`config.mk`:
```
export PLATFORM = asap7
export DESIGN_NAME = status_reg
export DESIGN_NICKNAME = d
export VERILOG_FILES = /design/src/rtl/status_reg_pkg.sv /design/src/rtl/status_reg.sv
export SDC_FILE = /design/constraint.sdc
export NUM_CORES = 1
export LEC_CHECK = 0
export ABC_AREA = 1
export BUFFER_PORTS_ARGS = -buffer_cell BUFx3_ASAP7_75t_R
export CAP_MARGIN = 20
export CORE_MARGIN = 1.2
export CORE_UTILIZATION = 28
export CORNER = WC
export CTS_CLUSTER_DIAMETER = 10
export DETAILED_ROUTE_END_ITERATION = 12
export SLEW_MARGIN = 20
export SYNTH_ARGS = -nofsm -noshare
export SYNTH_HDL_FRONTEND = slang
export SYNTH_SLANG_ARGS = --single-unit
```
`constraint.sdc`:
```
# times in ps, capacitances in fF
create_clock -name clk -period 560 [get_ports clk]
set_clock_uncertainty 15 [all_clocks]
set_input_delay 28 -clock clk [delete_from_list [all_inputs] [get_ports clk]]
set_output_delay 28 -clock clk [all_outputs]
set_load 1 [all_outputs]
```
`src/rtl/status_reg_pkg.sv`:
```
// Shared definitions for the 6502 status register: flag bit positions,
// flag instruction encodings and the P image packing helper.
package status_reg_pkg;

  localparam int FLAG_C = 0;
  localparam int FLAG_Z = 1;
  localparam int FLAG_I = 2;
  localparam int FLAG_D = 3;
  localparam int FLAG_B = 4;
  localparam int FLAG_U = 5;
  localparam int FLAG_V = 6;
  localparam int FLAG_N = 7;

  typedef enum logic [2:0] {
    FLAG_NOP = 3'd0,
    FLAG_CLC = 3'd1,
    FLAG_SEC = 3'd2,
    FLAG_CLI = 3'd3,
    FLAG_SEI = 3'd4,
    FLAG_CLD = 3'd5,
    FLAG_SED = 3'd6,
    FLAG_CLV = 3'd7
  } flag_op_e;

  typedef struct packed {
    logic n;
    logic v;
    logic d;
    logic i;
    logic z;
    logic c;
  } flags_t;

  // B is not stored; the caller supplies it (0 for p_reg, push_brk for pushes).
  function automatic logic [7:0] pack_p(input flags_t f, input logic b);
    logic [7:0] p;
    p         = '0;
    p[FLAG_C] = f.c;
    p[FLAG_Z] = f.z;
    p[FLAG_I] = f.i;
    p[FLAG_D] = f.d;
    p[FLAG_B] = b;
    p[FLAG_U] = 1'b1;
    p[FLAG_V] = f.v;
    p[FLAG_N] = f.n;
    return p;
  endfunction

endpackage

```
`src/rtl/status_reg.sv`:
```
// 6502 processor status register: latches ALU flags, flag instructions,
// BIT, PLP/RTI loads and interrupt entry; gates IRQ at instruction bounds.
module status_reg
  import status_reg_pkg::*;
#(
  parameter logic [7:0] RESET_P    = 8'h24,
  parameter bit         DECIMAL_EN = 1'b1
) (
  input  logic       clk,
  input  logic       reset,
  input  logic [7:0] alu_Y,
  input  logic       alu_carry_out,
  input  logic       alu_overflow,
  input  logic       nz_update,
  input  logic       c_update,
  input  logic       v_update,
  input  logic       bit_update,
  input  logic [7:0] mem_data,
  input  logic       p_load,
  input  logic [2:0] flag_op,
  input  logic       irq_entry,
  input  logic       push_brk,
  input  logic       instr_done,
  output logic [7:0] p_reg,
  output logic [7:0] p_push,
  output logic       carry_flag,
  output logic       decimal_flag,
  output logic       irq_inhibit
);

  flags_t flags;
  flags_t flags_nxt;
  logic   alu_zero;

  // PLP/RTI pull B and U from the stack but neither is a real flop.
  logic unused_mem_bits;
  assign unused_mem_bits = ^mem_data[FLAG_U:FLAG_B];

  assign alu_zero = (alu_Y == 8'h00);

  // Sources applied lowest priority first so later assignments win per flag.
  always_comb begin
    flags_nxt = flags;

    if (nz_update) begin
      flags_nxt.n = alu_Y[7];
      flags_nxt.z = alu_zero;
    end
    if (c_update) flags_nxt.c = alu_carry_out;
    if (v_update) flags_nxt.v = alu_overflow;

    if (bit_update) begin
      flags_nxt.n = mem_data[7];
      flags_nxt.v = mem_data[6];
      flags_nxt.z = alu_zero;
    end

    case (flag_op_e'(flag_op))
      FLAG_CLC: flags_nxt.c = 1'b0;
      FLAG_SEC: flags_nxt.c = 1'b1;
      FLAG_CLI: flags_nxt.i = 1'b0;
      FLAG_SEI: flags_nxt.i = 1'b1;
      FLAG_CLD: flags_nxt.d = 1'b0;
      FLAG_SED: flags_nxt.d = 1'b1;
      FLAG_CLV: flags_nxt.v = 1'b0;
      default:  ;
    endcase

    if (irq_entry) flags_nxt.i = 1'b1;

    if (p_load) begin
      flags_nxt.n = mem_data[FLAG_N];
      flags_nxt.v = mem_data[FLAG_V];
      flags_nxt.d = mem_data[FLAG_D];
      flags_nxt.i = mem_data[FLAG_I];
      flags_nxt.z = mem_data[FLAG_Z];
      flags_nxt.c = mem_data[FLAG_C];
    end

    if (!DECIMAL_EN) flags_nxt.d = 1'b0;
  end

  always_ff @(posedge clk or posedge reset) begin
    if (reset) begin
      flags.n <= RESET_P[FLAG_N];
      flags.v <= RESET_P[FLAG_V];
      flags.d <= RESET_P[FLAG_D] & DECIMAL_EN;
      flags.i <= RESET_P[FLAG_I];
      flags.z <= RESET_P[FLAG_Z];
      flags.c <= RESET_P[FLAG_C];
    end else begin
      flags <= flags_nxt;
    end
  end

  // I as seen by the interrupt logic lags by one instruction (CLI/SEI delay).
  always_ff @(posedge clk or posedge reset) begin
    if (reset) begin
      irq_inhibit <= 1'b1;
    end else if (instr_done) begin
      irq_inhibit <= flags_nxt.i;
    end
  end

  assign p_reg        = pack_p(flags, 1'b0);
  assign p_push       = pack_p(flags, push_brk);
  assign carry_flag   = flags.c;
  assign decimal_flag = flags.d;

endmodule
```
`asap7_excerpts/config.mk`:
```
# Some lines of asap7/config.mk
# The design's config.mk overrides what is set with ?=.
export DONT_USE_CELLS          = *x1p*_ASAP7* *xp*_ASAP7*
export DONT_USE_CELLS          += SDF* ICG*
export IO_PLACER_H             ?= M4
export IO_PLACER_V             ?= M5
export PLACE_DENSITY ?= 0.60
export MIN_ROUTING_LAYER       ?= M2
export MIN_CLK_ROUTING_LAYER   ?= M4
export MAX_ROUTING_LAYER       ?= M7
```
`asap7_excerpts/tech.lef`:
```
# Some lines of asap7/lef/asap7_tech_1x_201209.lef
LAYER M2
  TYPE ROUTING ;
  DIRECTION HORIZONTAL ;
  WIDTH 0.018 ;
  PITCH 0.045 0.036 ;
END M2
LAYER M3
  TYPE ROUTING ;
  DIRECTION VERTICAL ;
  PITCH 0.036 ;
  WIDTH 0.018 ;
END M3
LAYER M4
  TYPE ROUTING ;
  DIRECTION HORIZONTAL ;
  PITCH 0.048 ;
  WIDTH 0.024 ;
END M4
LAYER M5
  TYPE ROUTING ;
  DIRECTION VERTICAL ;
  PITCH 0.048 ;
  WIDTH 0.024 ;
END M5
LAYER M6
  TYPE ROUTING ;
  DIRECTION HORIZONTAL ;
  PITCH 0.064 ;
  WIDTH 0.032 ;
END M6
LAYER M7
  TYPE ROUTING ;
  DIRECTION VERTICAL ;
  PITCH 0.064 ;
  WIDTH 0.032 ;
  TYPE ROUTING ;
  DIRECTION VERTICAL ;
END M7
# Some lines of asap7/lef/asap7sc7p5t_28_R_1x_220121a.lef
SITE asap7sc7p5t
  CLASS CORE ;
  SIZE 0.054 BY 0.270 ;
END asap7sc7p5t
```
`asap7_excerpts/setRC.tcl`:
```
# Some lines of asap7/setRC.tcl
# kohm/um and fF/um, for estimates until the routed wires are extracted.
set_layer_rc -layer M2 -resistance 4.62311E-02 -capacitance 1.84542E-01
set_layer_rc -layer M3 -resistance 3.63251E-02 -capacitance 1.53955E-01
set_layer_rc -layer M4 -resistance 2.03083E-02 -capacitance 1.89434E-01
set_layer_rc -layer M5 -resistance 1.93005E-02 -capacitance 1.71593E-01
set_layer_rc -layer M6 -resistance 1.18619E-02 -capacitance 1.76146E-01
set_layer_rc -layer M7 -resistance 1.25311E-02 -capacitance 1.47030E-01
set_wire_rc -signal -resistance 3.23151E-02 -capacitance 1.73323E-01
set_wire_rc -clock -resistance 5.13971E-02 -capacitance 1.44549E-01
```
`asap7_excerpts/cells.lib`:
```
/* Parts of the Liberty data used for synthesis and timing (excerpt, values as in the source). It
   holds, for a selection of cell families, the type with the most instances after synthesis (run
   1). Some cells of the worst setup path after layout (run 1) are included. Delay tables are given
   for some arcs of that path. Units and nominal conditions, the same in each file, are given once.
   Everything else is left out. */
/* asap7/lib/NLDM/asap7sc7p5t_INVBUF_RVT_SS_nldm_220122.lib.gz */
library (asap7sc7p5t_INVBUF_RVT_SS_nldm_211120) {
  delay_model : table_lookup;
  capacitive_load_unit (1,ff);
  leakage_power_unit : "1pW";
  time_unit : "1ps";
  voltage_unit : "1V";
  nom_temperature : 100;
  nom_voltage : 0.63;
  operating_conditions (PVT_0P63V_100C) {
    process : 1;
    temperature : 100;
    voltage : 0.63;
  }
  lu_table_template (delay_template_7x7_x1) {
    variable_1 : input_net_transition;
    variable_2 : total_output_net_capacitance;
  }
  cell (BUFx2_ASAP7_75t_R) {
    area : 0.0729;
    leakage_power () {
      value : 1885.9;
    }
    pin (Y) {
      direction : output;
      function : "A";
    }
    pin (A) {
      direction : input;
      capacitance : 0.5065;
    }
  }
  cell (INVx1_ASAP7_75t_R) {
    area : 0.04374;
    leakage_power () {
      value : 707.158;
    }
    pin (Y) {
      direction : output;
      function : "!A";
      timing () {
        related_pin : "A";
        timing_sense : negative_unate;
        timing_type : combinational;
        cell_rise (delay_template_7x7_x1) {
          index_1 ("5, 10, 20, 40, 80, 160, 320");
          index_2 ("0.72, 1.44, 2.88, 5.76, 11.52, 23.04, 46.08");
          values ( \
            "9.93603, 14.6233, 23.8787, 42.3144, 79.1168, 152.711, 299.817", \
            "11.7055, 16.4251, 25.6911, 44.1006, 80.8881, 154.471, 301.598", \
            "15.21, 20.0288, 29.3156, 47.7034, 84.4857, 158.116, 305.027", \
            "20.1677, 26.8262, 36.9058, 55.3468, 92.0173, 165.379, 312.396", \
            "26.7299, 36.0015, 49.924, 70.5385, 107.323, 180.453, 327.172", \
            "35.0102, 47.861, 67.3146, 96.2208, 137.845, 211.234, 357.597", \
            "45.5214, 63.2034, 89.6068, 130.32, 188.379, 272.288, 419.513" \
          );
        }
      }
    }
    pin (A) {
      direction : input;
      capacitance : 0.578766;
    }
  }
}
/* asap7/lib/NLDM/asap7sc7p5t_OA_RVT_SS_nldm_211120.lib.gz */
library (asap7sc7p5t_OA_RVT_SS_nldm_211120) {
  cell (OAI21x1_ASAP7_75t_R) {
    area : 0.11664;
    leakage_power () {
      value : 1909.21;
    }
    pin (Y) {
      direction : output;
      function : "(!A1 * !A2) + (!B)";
    }
    pin (A1) {
      direction : input;
      capacitance : 1.02824;
    }
    pin (A2) {
      direction : input;
      capacitance : 0.874367;
    }
    pin (B) {
      direction : input;
      capacitance : 1.16756;
    }
  }
}
/* asap7/lib/NLDM/asap7sc7p5t_SEQ_RVT_SS_nldm_220123.lib */
library (asap7sc7p5t_SEQ_RVT_SS_nldm_220123) {
  lu_table_template (delay_template_7x7) {
    variable_1 : input_net_transition;
    variable_2 : total_output_net_capacitance;
  }
  cell (DFFASRHQNx1_ASAP7_75t_R) {
    area : 0.37908;
    pin (QN) {
      direction : output;
      function : "IQN";
      timing () {
        related_pin : "CLK";
        timing_sense : non_unate;
        timing_type : rising_edge;
        cell_fall (delay_template_7x7) {
          index_1 ("5, 10, 20, 40, 80, 160, 320");
          index_2 ("0.72, 1.44, 2.88, 5.76, 11.52, 23.04, 46.08");
          values ( \
            "80.3453, 89.6984, 103.894, 124.444, 157.11, 215.258, 327.35", \
            "82.1774, 91.5516, 105.75, 126.286, 158.988, 217.08, 329.112", \
            "85.879, 95.2297, 109.433, 129.978, 162.66, 220.817, 332.963", \
            "92.7843, 102.134, 116.347, 136.878, 169.595, 227.733, 339.94", \
            "103.8, 113.186, 127.4, 147.952, 180.674, 238.76, 350.848", \
            "119.48, 128.851, 143.06, 163.615, 196.357, 254.443, 366.515", \
            "141.763, 151.05, 165.217, 185.76, 218.484, 276.574, 388.898" \
          );
        }
      }
    }
    pin (CLK) {
      direction : input;
      capacitance : 0.433982;
    }
    pin (D) {
      direction : input;
      capacitance : 0.527811;
    }
    pin (RESETN) {
      direction : input;
      capacitance : 0.704025;
    }
    pin (SETN) {
      direction : input;
      capacitance : 1.02641;
    }
    ff (IQN,IQNN) {
      clear : "!SETN";
      clocked_on : "CLK";
      next_state : "!D";
      preset : "!RESETN";
    }
  }
}
/* asap7/lib/NLDM/asap7sc7p5t_SIMPLE_RVT_SS_nldm_211120.lib.gz */
library (asap7sc7p5t_SIMPLE_RVT_SS_nldm_211120) {
  cell (NAND2x1_ASAP7_75t_R) {
    area : 0.08748;
    leakage_power () {
      value : 1019.9;
    }
    pin (Y) {
      direction : output;
      function : "(!A) + (!B)";
    }
    pin (A) {
      direction : input;
      capacitance : 0.924899;
    }
    pin (B) {
      direction : input;
      capacitance : 0.924444;
    }
  }
  cell (NOR2x1_ASAP7_75t_R) {
    area : 0.08748;
    leakage_power () {
      value : 1352.53;
    }
    pin (Y) {
      direction : output;
      function : "(!A * !B)";
    }
    pin (A) {
      direction : input;
      capacitance : 0.940205;
    }
    pin (B) {
      direction : input;
      capacitance : 0.955654;
    }
  }
}
```
== The excerpt's cells in the synthesized netlist (run 1) ==
{| class="wikitable"
|+ Instances and area
! cell type !! count !! area of all instances (um2)
|-
| INVx1 || 14 || 0.612
|-
| BUFx2 || 12 || 0.875
|-
| NAND2x1 || 9 || 0.787
|-
| OAI21x1 || 8 || 0.933
|-
| NOR2x1 || 8 || 0.700
|-
| DFFASRHQNx1 || 7 || 2.654
|-
| other types (18) || 30 || 3.543
|-
| all cells || 88 || 10.104
|}

== Cell delays on the worst setup path of the routed design (run 1) ==
With extracted wires. A load is pins plus wire; the timer also models wire resistance, so a delay can differ from the table's value at that load.

* Kind: flip-flop to output port
* Clock arrival at the launching flip-flop: 53.4 ps

{| class="wikitable"
|+ Arc by arc
! cell type !! arc !! edge in and out !! wire delay to the input (ps) !! slew at the input (ps) !! fanout !! output load (fF) !! cell delay (ps) !! arrival at the output (ps)
|-
| DFFASRHQNx1 || CLK to QN || rise to fall || 0.0 || 21.8 || 3 || 2.90 || 110.1 || 163.6
|-
| INVx1 || A to Y || fall to rise || 0.2 || 60.5 || 2 || 1.39 || 30.9 || 194.7
|-
| BUFx3 || A to Y || rise to rise || 0.1 || 36.5 || 1 || 1.27 || 32.2 || 227.0
|}

* Arrival time: 227.1 ps
* Data required time: 517.0 ps
* Path slack: 289.9 ps

==> summary.md, run 1 <==
| Metric | Value |
|---|---|
| I/O Buffers | `42` |
| TritonCTS clock tree | `built` |
| Most frequent cell after synthesis | `INVx1` |
| CP Launch Type | `register` |
| Detail Route Antenna Nets | `0` |
| DR vias | `800` |
| DRC | `0` |
| Post-Syn Area | `10.1 um2` |
| Ratio of cells with drive above 1 in the final layout | `47.8%` |
| Post-Route WL | `214 um` |
| Die ar. | `70.7 um2` |
| Die H | `8.41 um` |
| Commonest cells in the netlist | `INVx1, BUFx2, NAND2x1` |
| Final worst path period need | `270 ps` |
| Vias in the first global route | `885` |
| Mean number of vias per cell | `4.49` |
| Row count | `21` |
| Top cell type's share of synthesized area | `26.3%` |
| Critical path class | `register to primary output` |
| Max Buffers Root-to-Sink | `2` |
| H-tree Lvls | `1` |
| Hold Slack | `1.59 ps` |
| Main synth FF type | `DFFASRHQNx1` |
| First-pass GRT wire length | `342 um` |
| # diodes | `0` |
| Synthesis-to-layout area growth | `48.6%` |
| Drt wl/cell | `1.20 um` |
| Synth area leader | `DFFASRHQNx1` |
| Tightest Pin Transition | `103 ps` |
| FMAX | `3.70 GHz` |
| YS warnings | `1` |
| Synth unique cells | `24` |
| Synth area leaders | `DFFASRHQNx1, OAI21x1, BUFx2` |
| Largest net degree at the start of global routing | `9` |
| Post_cts resized | `0` |
| CTS clock-pin slew for the worst setup and hold paths | `22 ps` |
| I/O pin cnt | `50` |
| Final worst setup slack | `290 ps` |
| Root Buffer | `BUFx2` |
| Routability cong. | `0.494` |
| Power, Total | `0.0388 mW` |
| Seq/Total Area, Yosys | `26.3%` |
| RSZ-0062 raised after global routing | `false` |
| Outcome | `completed` |
| Sink Count | `7` |
| Post-route setup TNS | `0 ps` |
| Setup violations, final | `0` |
| Power Density | `2590 nW/um2` |
| Final Hold Viols | `0` |
| Post-place setup slack | `305 ps` |
| Max-slew violation count | `0` |
| All-layer global routing usage | `3.90%` |
| CORE AREA | `33.7 um2` |
| Worst setup EP type | `primary output` |
| Iter 0 DRT Violations | `12` |
| Tcrit/Tclk final | `48.2%` |
| Synthesized area per cell | `0.115 um2` |
| Die X | `8.41 um` |
| Critical path arrival | `227 ps` |
| Peak supply drop | `684 uV` |
| Post-synthesis register bit count | `7` |
| Max cap viols | `0` |
| Worst-Skew Late Latency | `53 ps` |
| DP HPWL | `198 um` |
| Initial Util | `30.0%` |
| Cells after synthesis | `88` |
| Normalized max-slew margin | `67.8%` |
| Layout net count | `168` |
| Detailed Routing Iterations Pass 1 | `2` |
| Ys async rst share | `100%` |
| Leak | `152 nW` |
| Worst Hold Class | `input port to register` |
| Num CTS Buffers | `3` |
| Grt ovf | `0` |
| CP max FO | `3` |
| WP data required | `517 ps` |
-- placed cells by master, fill, tap and decap left out --
cell type / n
NOR2x2: 1
DFFASRHQNx1: 7
OR2x2: 1
AOI21x1: 7
AO21x1: 2
NAND3x1: 1
TIELOx1: 1
NOR3x1: 1
BUFx3: 42
OA21x2: 1
NAND2x2: 2
BUFx2: 11
AND3x1: 2
OR2x4: 3
INVx8: 1
TIEHIx1: 9
XNOR2x2: 1
XOR2x2: 1
NAND2x1: 9
OR3x1: 2
OAI21x1: 8
AND2x2: 1
INVx1: 14
NOR2x1: 8
-- cells by family (layout without fill, tap and decap cells) --
group	count (synthesis)	count (layout)	synth area share, %
compound gates	18	18	20.1
xor+xnor	2	2	3.17
buf+inv	28	68	18.8
flops	7	7	26.3
other cells	2	10	0.866
simple gates	31	31	30.9
-- routing by layer --
metal | wire length, um | vias up | global-route usage [%]
M1 | - | 343 | -
M2 | 67 | 373 | 6.60
M3 | 80 | 55 | 6.65
M4 | 32 | 29 | 3.16
M5 | 33 | 0 | 3.24
M6 | 0 | 0 | 0
M7 | 0 | - | 0
-- critical path, stage by stage, from the launching register on --
cell and delay, ps:
DFFASRHQNx1 110, INVx1 31, BUFx3 32
-- path summary, 6_finish.rpt --
check                           cells past startpoint           to  slack [ps]        start
worst max-delay path                                2    p_push[2]         290    p_push[2]
worst min-delay path                                4    p_push[6]           2     v_update
worst max register to register                      3  irq_inhibit         332    p_push[2]
worst min register to register                      3  irq_inhibit          87  irq_inhibit
max in group asynchronous                           3  irq_inhibit         466        reset
min in group asynchronous                           3   carry_flag           2        reset
-- repair_timing --
action                                 in CTS  in global routing
hold buffers                                7                  0
setup buffers                               0                  0
endpoints found under the hold margin      12                  0
-- registers in the layout, indices dropped and copies added, names as in the netlist --
signal,cells
decimal_flag,1
irq_inhibit,1
p_push,4
carry_flag,1
-- cell type report --
type | count | area (um2)
fillers | 192 | 18.7
multi-input cells | 51 | 5.47
repair buffers | 49 | 4.18
flip-flops and latches | 7 | 2.65
well taps | 42 | 1.22
inverters | 15 | 0.758
tie cells | 10 | 0.437
clock buffers | 4 | 0.292
-- report_power, final --
part	switching (mW)	leakage (nW)	internal (mW)	total (mW)
combinational	0.00801	131	0.00955	0.0177
clock	0.00401	3.77	0.00558	0.00960
sequential	0.000520	17.8	0.0110	0.0115
-- metrics by stage --
step                      util [%]  instances  cell area (um2)
after floorplan                  -         96             10.5
after global placement        42.2        167             14.2
after detailed placement      42.2        167             14.2
after CTS                     44.6        178             15.0
after global routing          44.6        178             15.0
final                         44.6        178             15.0
Note: power is estimated with default switching activity, not from simulation.
==> inputs of run 2 (changes only) <==
Settings changed: ABC_AREA 1 to 0.
Clock period 560 ps to 270 ps, I/O delays scaled along.
==> summary.md, run 2 <==
| Metric | Value |
|---|---|
| DP HPWL | `179 um (was 198 um)` |
| Num CTS Buffers | `3 (unchanged)` |
| I/O Buffers | `42 (unchanged)` |
| Tightest Pin Transition | `102 ps (was 103 ps)` |
| Synthesis-to-layout area growth | `62.0% (was 48.6%)` |
| Post-route setup TNS | `0 ps (unchanged)` |
| Filler instances | `163 (was 192)` |
| Mean number of vias per cell | `4.81 (was 4.49)` |
| Worst Hold Endpoint | `p_push[2] (was p_push[6])` |
| Worst Hold Class | `input port to register (unchanged)` |
| DRT M2 WL | `63 um (was 67 um)` |
| Max cap viols | `0 (unchanged)` |
| Most frequent cells in the layout | `BUFx3, BUFx2, INVx1, TIEHIx1 (was BUFx3, INVx1, BUFx2, NAND2x1, TIEHIx1)` |
| Largest net degree at the start of global routing | `13 (was 9)` |
| Power, Total | `0.0775 mW (was 0.0388 mW)` |
| Peak supply drop | `2600 uV (was 684 uV)` |
| Most frequent cell after synthesis | `INVx1 (unchanged)` |
| Initial Util | `30.4% (was 30.0%)` |
| Sink Count | `7 (unchanged)` |
| Cell area after layout | `13.8 um2 (was 15.0 um2)` |
| Leak | `141 nW (was 152 nW)` |
| Ratio of cells with drive above 1 in the final layout | `54.6% (was 47.8%)` |
| Number of flip-flops in the largest register | `4 (unchanged)` |
| Post-Route WL | `205 um (was 214 um)` |
| Detail Route Antenna Nets | `0 (unchanged)` |
| Worst r2r src | `carry_flag (was p_push[2])` |
| M4 wire length | `30 um (was 32 um)` |
| CORE AREA | `28.0 um2 (was 33.7 um2)` |
| Synthesized area per cell | `0.109 um2 (was 0.115 um2)` |
| Setup violations, final | `0 (unchanged)` |
| Outcome | `completed (unchanged)` |
| Post-place setup slack | `10.9 ps (was 305 ps)` |
| Die H | `7.91 um (was 8.41 um)` |
| Top cell type's share of synthesized area | `31.2% (was 26.3%)` |
| First-pass GRT wire length | `331 um (was 342 um)` |
| Layout net count | `162 (was 168)` |
| Hold Crit Start | `flag_op[0] (was v_update)` |
| M2 Use GR | `7.27% (was 6.60%)` |
| Max Buffers Root-to-Sink | `2 (unchanged)` |
| All-layer global routing usage | `4.19% (was 3.90%)` |
| GR Util M4 | `3.42% (was 3.16%)` |
| Final worst setup slack | `12.4 ps (was 290 ps)` |
| Row count | `19 (was 21)` |
| Grt ovf | `0 (unchanged)` |
| GR Layer Usage M3 | `7.24% (was 6.65%)` |
| Grt peak-use layer | `M2 (was M3)` |
| Post-Syn Area | `8.52 um2 (was 10.1 um2)` |
| Ys async rst share | `100% (unchanged)` |
| Post-DP Area | `12.7 um2 (was 14.2 um2)` |
| Drt wl/cell | `1.22 um (was 1.20 um)` |
| R2r worst-path depth | `3 (unchanged)` |
| CTS clock-pin slew for the worst setup and hold paths | `25 ps (was 22 ps)` |
| WP data required | `284 ps (was 517 ps)` |
| Iter 0 DRT Violations | `7 (was 12)` |
| RSZ-0062 raised after global routing | `false (unchanged)` |
| Routability cong. | `0.497 (was 0.494)` |
| Setup bufs post-CTS | `0 (unchanged)` |
| Detailed Routing Iterations Pass 1 | `2 (unchanged)` |
| Die X | `7.91 um (was 8.41 um)` |
| DRC | `0 (unchanged)` |
| Hold Path Depth | `3 (was 4)` |
| Root Buffer | `BUFx2 (unchanged)` |
| CP Launch Type | `register (unchanged)` |
| Worst-Skew Late Latency | `54 ps (was 53 ps)` |
| Main synth FF type | `DFFASRHQNx1 (unchanged)` |
| Vias in the first global route | `889 (was 885)` |
| Tcrit/Tclk final | `95.4%` |
| Critical path arrival | `271 ps (was 227 ps)` |
| Die ar. | `62.6 um2 (was 70.7 um2)` |
| DR vias | `808 (was 800)` |
| Commonest non-fill, non-tap cell in the layout | `BUFx3 (unchanged)` |
| Cells after synthesis | `78 (was 88)` |
| Reg2reg setup slack | `12 ps (was 332 ps)` |
| YS warnings | `1 (unchanged)` |
| Synth area leaders | `DFFASRHQNx1, BUFx2, INVx1 (was DFFASRHQNx1, OAI21x1, BUFx2)` |
| Hold Slack | `1.19 ps (was 1.59 ps)` |
| Final Hold Viols | `0 (unchanged)` |
| FMAX | `3.88 GHz` |
| CP max FO | `2 (was 3)` |
| Commonest cells in the netlist | `INVx1, BUFx2, AO21x1, DFFASRHQNx1, NOR2x1 (was INVx1, BUFx2, NAND2x1)` |
| M3 Wirelength | `80 um (unchanged)` |
| Post-synthesis register bit count | `7 (unchanged)` |
| FF-to-FF End | `carry_flag (was irq_inhibit)` |
| # diodes | `0 (unchanged)` |
| Normalized max-slew margin | `68.2% (was 67.8%)` |
| H-tree Lvls | `1 (unchanged)` |
| Worst setup EP type | `register (was primary output)` |
| Final worst path period need | `258 ps` |
| Power Density | `5620 nW/um2 (was 2590 nW/um2)` |
| TritonCTS clock tree | `built (unchanged)` |
| Synth area leader | `DFFASRHQNx1 (unchanged)` |
| Seq/Total Area, Yosys | `31.2% (was 26.3%)` |
| Critical path class | `register to register (was register to primary output)` |
| I/O pin cnt | `50 (unchanged)` |
| Synth unique cells | `22 (was 24)` |
| Max-slew violation count | `0 (unchanged)` |
[run 2: cell types whose count changed after synthesis, sizes merged, moves of 2 or more]
cell,delta
OAI21,-8
OA21,+4
AOI21,-6
OR4,+2
NAND2,-9
AO21,+5
OR2,-2
OA211,+3
NOR2,-3
AO221,+2
[run 2: final cells by class]
type,instances,area [um2],share of cell area [%]
clock buffers,4,0.292,2.11
inverters,16,0.714,5.18
multi-input cells,39,4.04,29.3
flip-flops and latches,7,2.65,19.2
well taps,38,1.11,8.03
tie cells,10,0.437,3.17
repair buffers,54,4.55,33.0
[run 2: worst max-delay path by stage]
stage	start	to	slack [ps]	depth (start not counted)
after floorplan	p_push[2]	irq_inhibit	5	4
after global placement	carry_flag	carry_flag	14	3
after detailed placement	carry_flag	carry_flag	11	3
after CTS	decimal_flag	decimal_flag	8	3
after global routing	decimal_flag	decimal_flag	0.8	3
final	carry_flag	carry_flag	12	3
[run 2: power breakdown]
| group | switching (mW) | internal [mW] | leakage [nW] |
|---|---|---|---|
| registers | 0.00149 | 0.0224 | 17.7 |
| logic | 0.0125 | 0.0202 | 119 |
| clock network | 0.00905 | 0.0116 | 3.77 |
| total | 0.0230 | 0.0543 | 141 |
[run 2: logic make-up after synthesis]
kind of cell    share of synthesized area [%]
other cells                              1.03
flops                                    31.2
simple gates                             17.8
compound gates                           27.6
buf+inv                                  20.4
xor+xnor                                 2.05
[run 2: timing repair]
item,CTS,global route
endpoints found under the setup margin,0,3
endpoints found under the hold margin,13,0
resized for setup,0,1
hold buffers,11,0
[run 2: routing by layer]
layer,share of wire [%],vias up
M7,0,-
M6,0,0
M5,15,0
M4,15,26
M3,39,54
M2,31,395
M1,-,333
[run 2: through the flow]
step,instances,util [%]
after floorplan,86,-
after global placement,153,45.3
after detailed placement,153,45.3
after CTS,168,49.2
after global routing,168,49.3
final,168,49.3
[run 2: critical path, cell delays in order, from the launching register on]
cell         delay (ps)
DFFASRHQNx1          94
OA211x2              66
AOI211x1             23
OA21x2               34
==> inputs of run 3 (changes only) <==
Settings changed: CORE_UTILIZATION 28 to 41, PLACE_DENSITY from default to 0.8, SETUP_SLACK_MARGIN from default to 40.0, SLEW_MARGIN 20 to 15.
==> summary.md, run 3 (synthesized netlist as in run 2, its figures left out) <==
| Metric | Value |
|---|---|
| DRC | `0 (unchanged)` |
| Power Density | `5670 nW/um2 (was 5620 nW/um2)` |
| Placed insts | `147 (was 153)` |
| Post-route setup TNS | `0 ps (unchanged)` |
| FMAX | `3.92 GHz (was 3.88 GHz)` |
| Buf+Inv Stages, Crit Path | `0 (unchanged)` |
| Row count | `16 (was 19)` |
| RSZ-0062 raised after global routing | `true (was false)` |
| Critical path arrival | `267 ps (was 271 ps)` |
| R2r worst-path depth | `3 (unchanged)` |
| Detail Route Antenna Nets | `0 (unchanged)` |
| Outcome | `completed (unchanged)` |
| CP Launch Type | `register (unchanged)` |
| CP cell instances | `OA211x2 > AOI211x1 > OA21x2 (unchanged)` |
| Synthesis-to-layout area growth | `65.2% (was 62.0%)` |
| Largest net degree at the start of global routing | `13 (unchanged)` |
| Commonest non-fill, non-tap cell in the layout | `BUFx3 (unchanged)` |
| Die H | `6.96 um (was 7.91 um)` |
| CORE AREA | `19.4 um2 (was 28.0 um2)` |
| Num CTS Buffers | `3 (unchanged)` |
| Number of flip-flops in the largest register | `4 (unchanged)` |
| Max Buffers Root-to-Sink | `2 (unchanged)` |
| Normalized max-slew margin | `67.2% (was 68.2%)` |
| Most frequent cells in the layout | `BUFx3, BUFx2, INVx1, TIEHIx1 (unchanged)` |
| Iter 0 DRT Violations | `13 (was 7)` |
| Tightest Pin Transition | `105 ps (was 102 ps)` |
| Worst setup EP type | `register (unchanged)` |
| First-pass GRT wire length | `351 um (was 331 um)` |
| Die ar. | `48.4 um2 (was 62.6 um2)` |
| All-layer global routing usage | `5.64% (was 4.19%)` |
| Hold Crit Start | `alu_Y[7] (was flag_op[0])` |
| DRT M2 WL | `67 um (was 63 um)` |
| # diodes | `0 (unchanged)` |
| Layout net count | `166 (was 162)` |
| Root Buffer | `BUFx2 (unchanged)` |
| Worst Hold Class | `input port to register (unchanged)` |
| Worst-Skew Late Latency | `54 ps (about the same)` |
| Crit path from | `carry_flag (unchanged)` |
| Grt ovf | `0 (unchanged)` |
| Cell area after layout | `14.1 um2 (was 13.8 um2)` |
| Max cap viols | `0 (unchanged)` |
| Max-slew violation count | `0 (unchanged)` |
| M3 Wirelength | `96 um (was 80 um)` |
| DR vias | `831 (was 808)` |
| Ratio of cells with drive above 1 in the final layout | `56.7% (was 54.6%)` |
| M4 wire length | `20 um (was 30 um)` |
| WP data required | `282 ps (was 284 ps)` |
| Fin cells | `166 (was 168)` |
| Slowest cell on crit path | `DFFASRHQNx1 (unchanged)` |
| I/O pin cnt | `50 (unchanged)` |
| Setup violations, final | `0 (unchanged)` |
| Initial Util | `44.0% (was 30.4%)` |
| CP max FO | `2 (unchanged)` |
| Final Core Density | `72.7% (was 49.3%)` |
| Reg2reg setup slack | `15 ps (was 12 ps)` |
| Power, Total | `0.0798 mW (was 0.0775 mW)` |
| Mean number of vias per cell | `5.01 (was 4.81)` |
| Detailed Routing Iterations Pass 1 | `2 (unchanged)` |
| DP HPWL | `174 um (was 179 um)` |
| FF-to-FF End | `carry_flag (unchanged)` |
| Tcrit/Tclk final | `94.6% (was 95.4%)` |
| Final worst setup slack | `14.6 ps (was 12.4 ps)` |
| Worst r2r src | `carry_flag (unchanged)` |
| H-tree Lvls | `1 (unchanged)` |
| CTS clock-pin slew for the worst setup and hold paths | `22 ps (was 25 ps)` |
| Leak | `149 nW (was 141 nW)` |
| Die X | `6.96 um (was 7.91 um)` |
| Final worst path period need | `255 ps (was 258 ps)` |
| Hold Path Depth | `3 (unchanged)` |
| Routability cong. | `0.477 (was 0.497)` |
| TritonCTS clock tree | `built (unchanged)` |
| Drt wl/cell | `1.32 um (was 1.22 um)` |
| Post-Route WL | `219 um (was 205 um)` |
| Final Hold Viols | `0 (unchanged)` |
| CP peak stage delay | `94 ps (about the same)` |
| Worst Hold Endpoint | `p_push[7] (was p_push[2])` |
| Vias in the first global route | `889 (unchanged)` |
| Sink Count | `7 (unchanged)` |
| Post-DP Area | `12.5 um2 (was 12.7 um2)` |
| Largest delay share family, worst path | `compound AO/OA/AOI/OAI gates (unchanged)` |
| Peak supply drop | `2000 uV (was 2600 uV)` |
| Post-place setup slack | `15.0 ps (was 10.9 ps)` |
| Critical path class | `register to register (unchanged)` |
| Hold Slack | `2.42 ps (was 1.19 ps)` |
| I/O Buffers | `42 (unchanged)` |
## run 3: changes by cell type in the layout (fill, tap and decap cells not counted)
cell    previous run  this run
BUFx6f             0         1
BUFx3             42        46
INVx3              0         1
BUFx2             16        15
INVx1             15        14
## run 3: how the worst max path moves through the flow
stage | slack, ps | depth (start not counted) | end
detailed placement | 15 | 3 | carry_flag
floorplan | 7 | 4 | irq_inhibit
finish | 15 | 3 | carry_flag
global placement | 16 | 3 | carry_flag
global route | 6 | 3 | carry_flag
CTS | 15 | 3 | p_push[3]
## run 3: worst register-to-register path, stage delays in order (launching register included)
cell and delay, ps:
DFFASRHQNx1 94, OA211x2 64, AOI211x1 21, OA21x2 35
## run 3: layout make-up
type,count,area (um2)
tie,10,0.437
tap,32,0.933
clock buffer,4,0.292
sequential,7,2.65
inverter,16,0.744
timing repair buffer,58,4.97
fill,122,5.29
multi-input combinational,39,4.04
## run 3: where the power goes
part	switching (mW)	total [mW]	internal (mW)
clock	0.00872	0.0203	0.0116
sequential	0.00137	0.0238	0.0225
combinational	0.0134	0.0357	0.0221
## run 3: per-layer routing
layer	part of all wire (%)	vias to the layer above	GRT usage [%]
M7	0	-	0
M6	0	0	0
M5	16	0	5.23
M4	9.1	27	2.89
M3	44	56	10.6
M2	31	407	9.42
M1	-	341	-
## run 3: what timing repair did
item                                    in CTS  in global routing
gates resized for setup                      2                  3
endpoints found under the setup margin      20                 21
endpoints found under the hold margin       13                  0
pin swaps                                    2                  1
hold buffers                                11                  0
setup buffers                                3                  1
cloned                                       0                  0
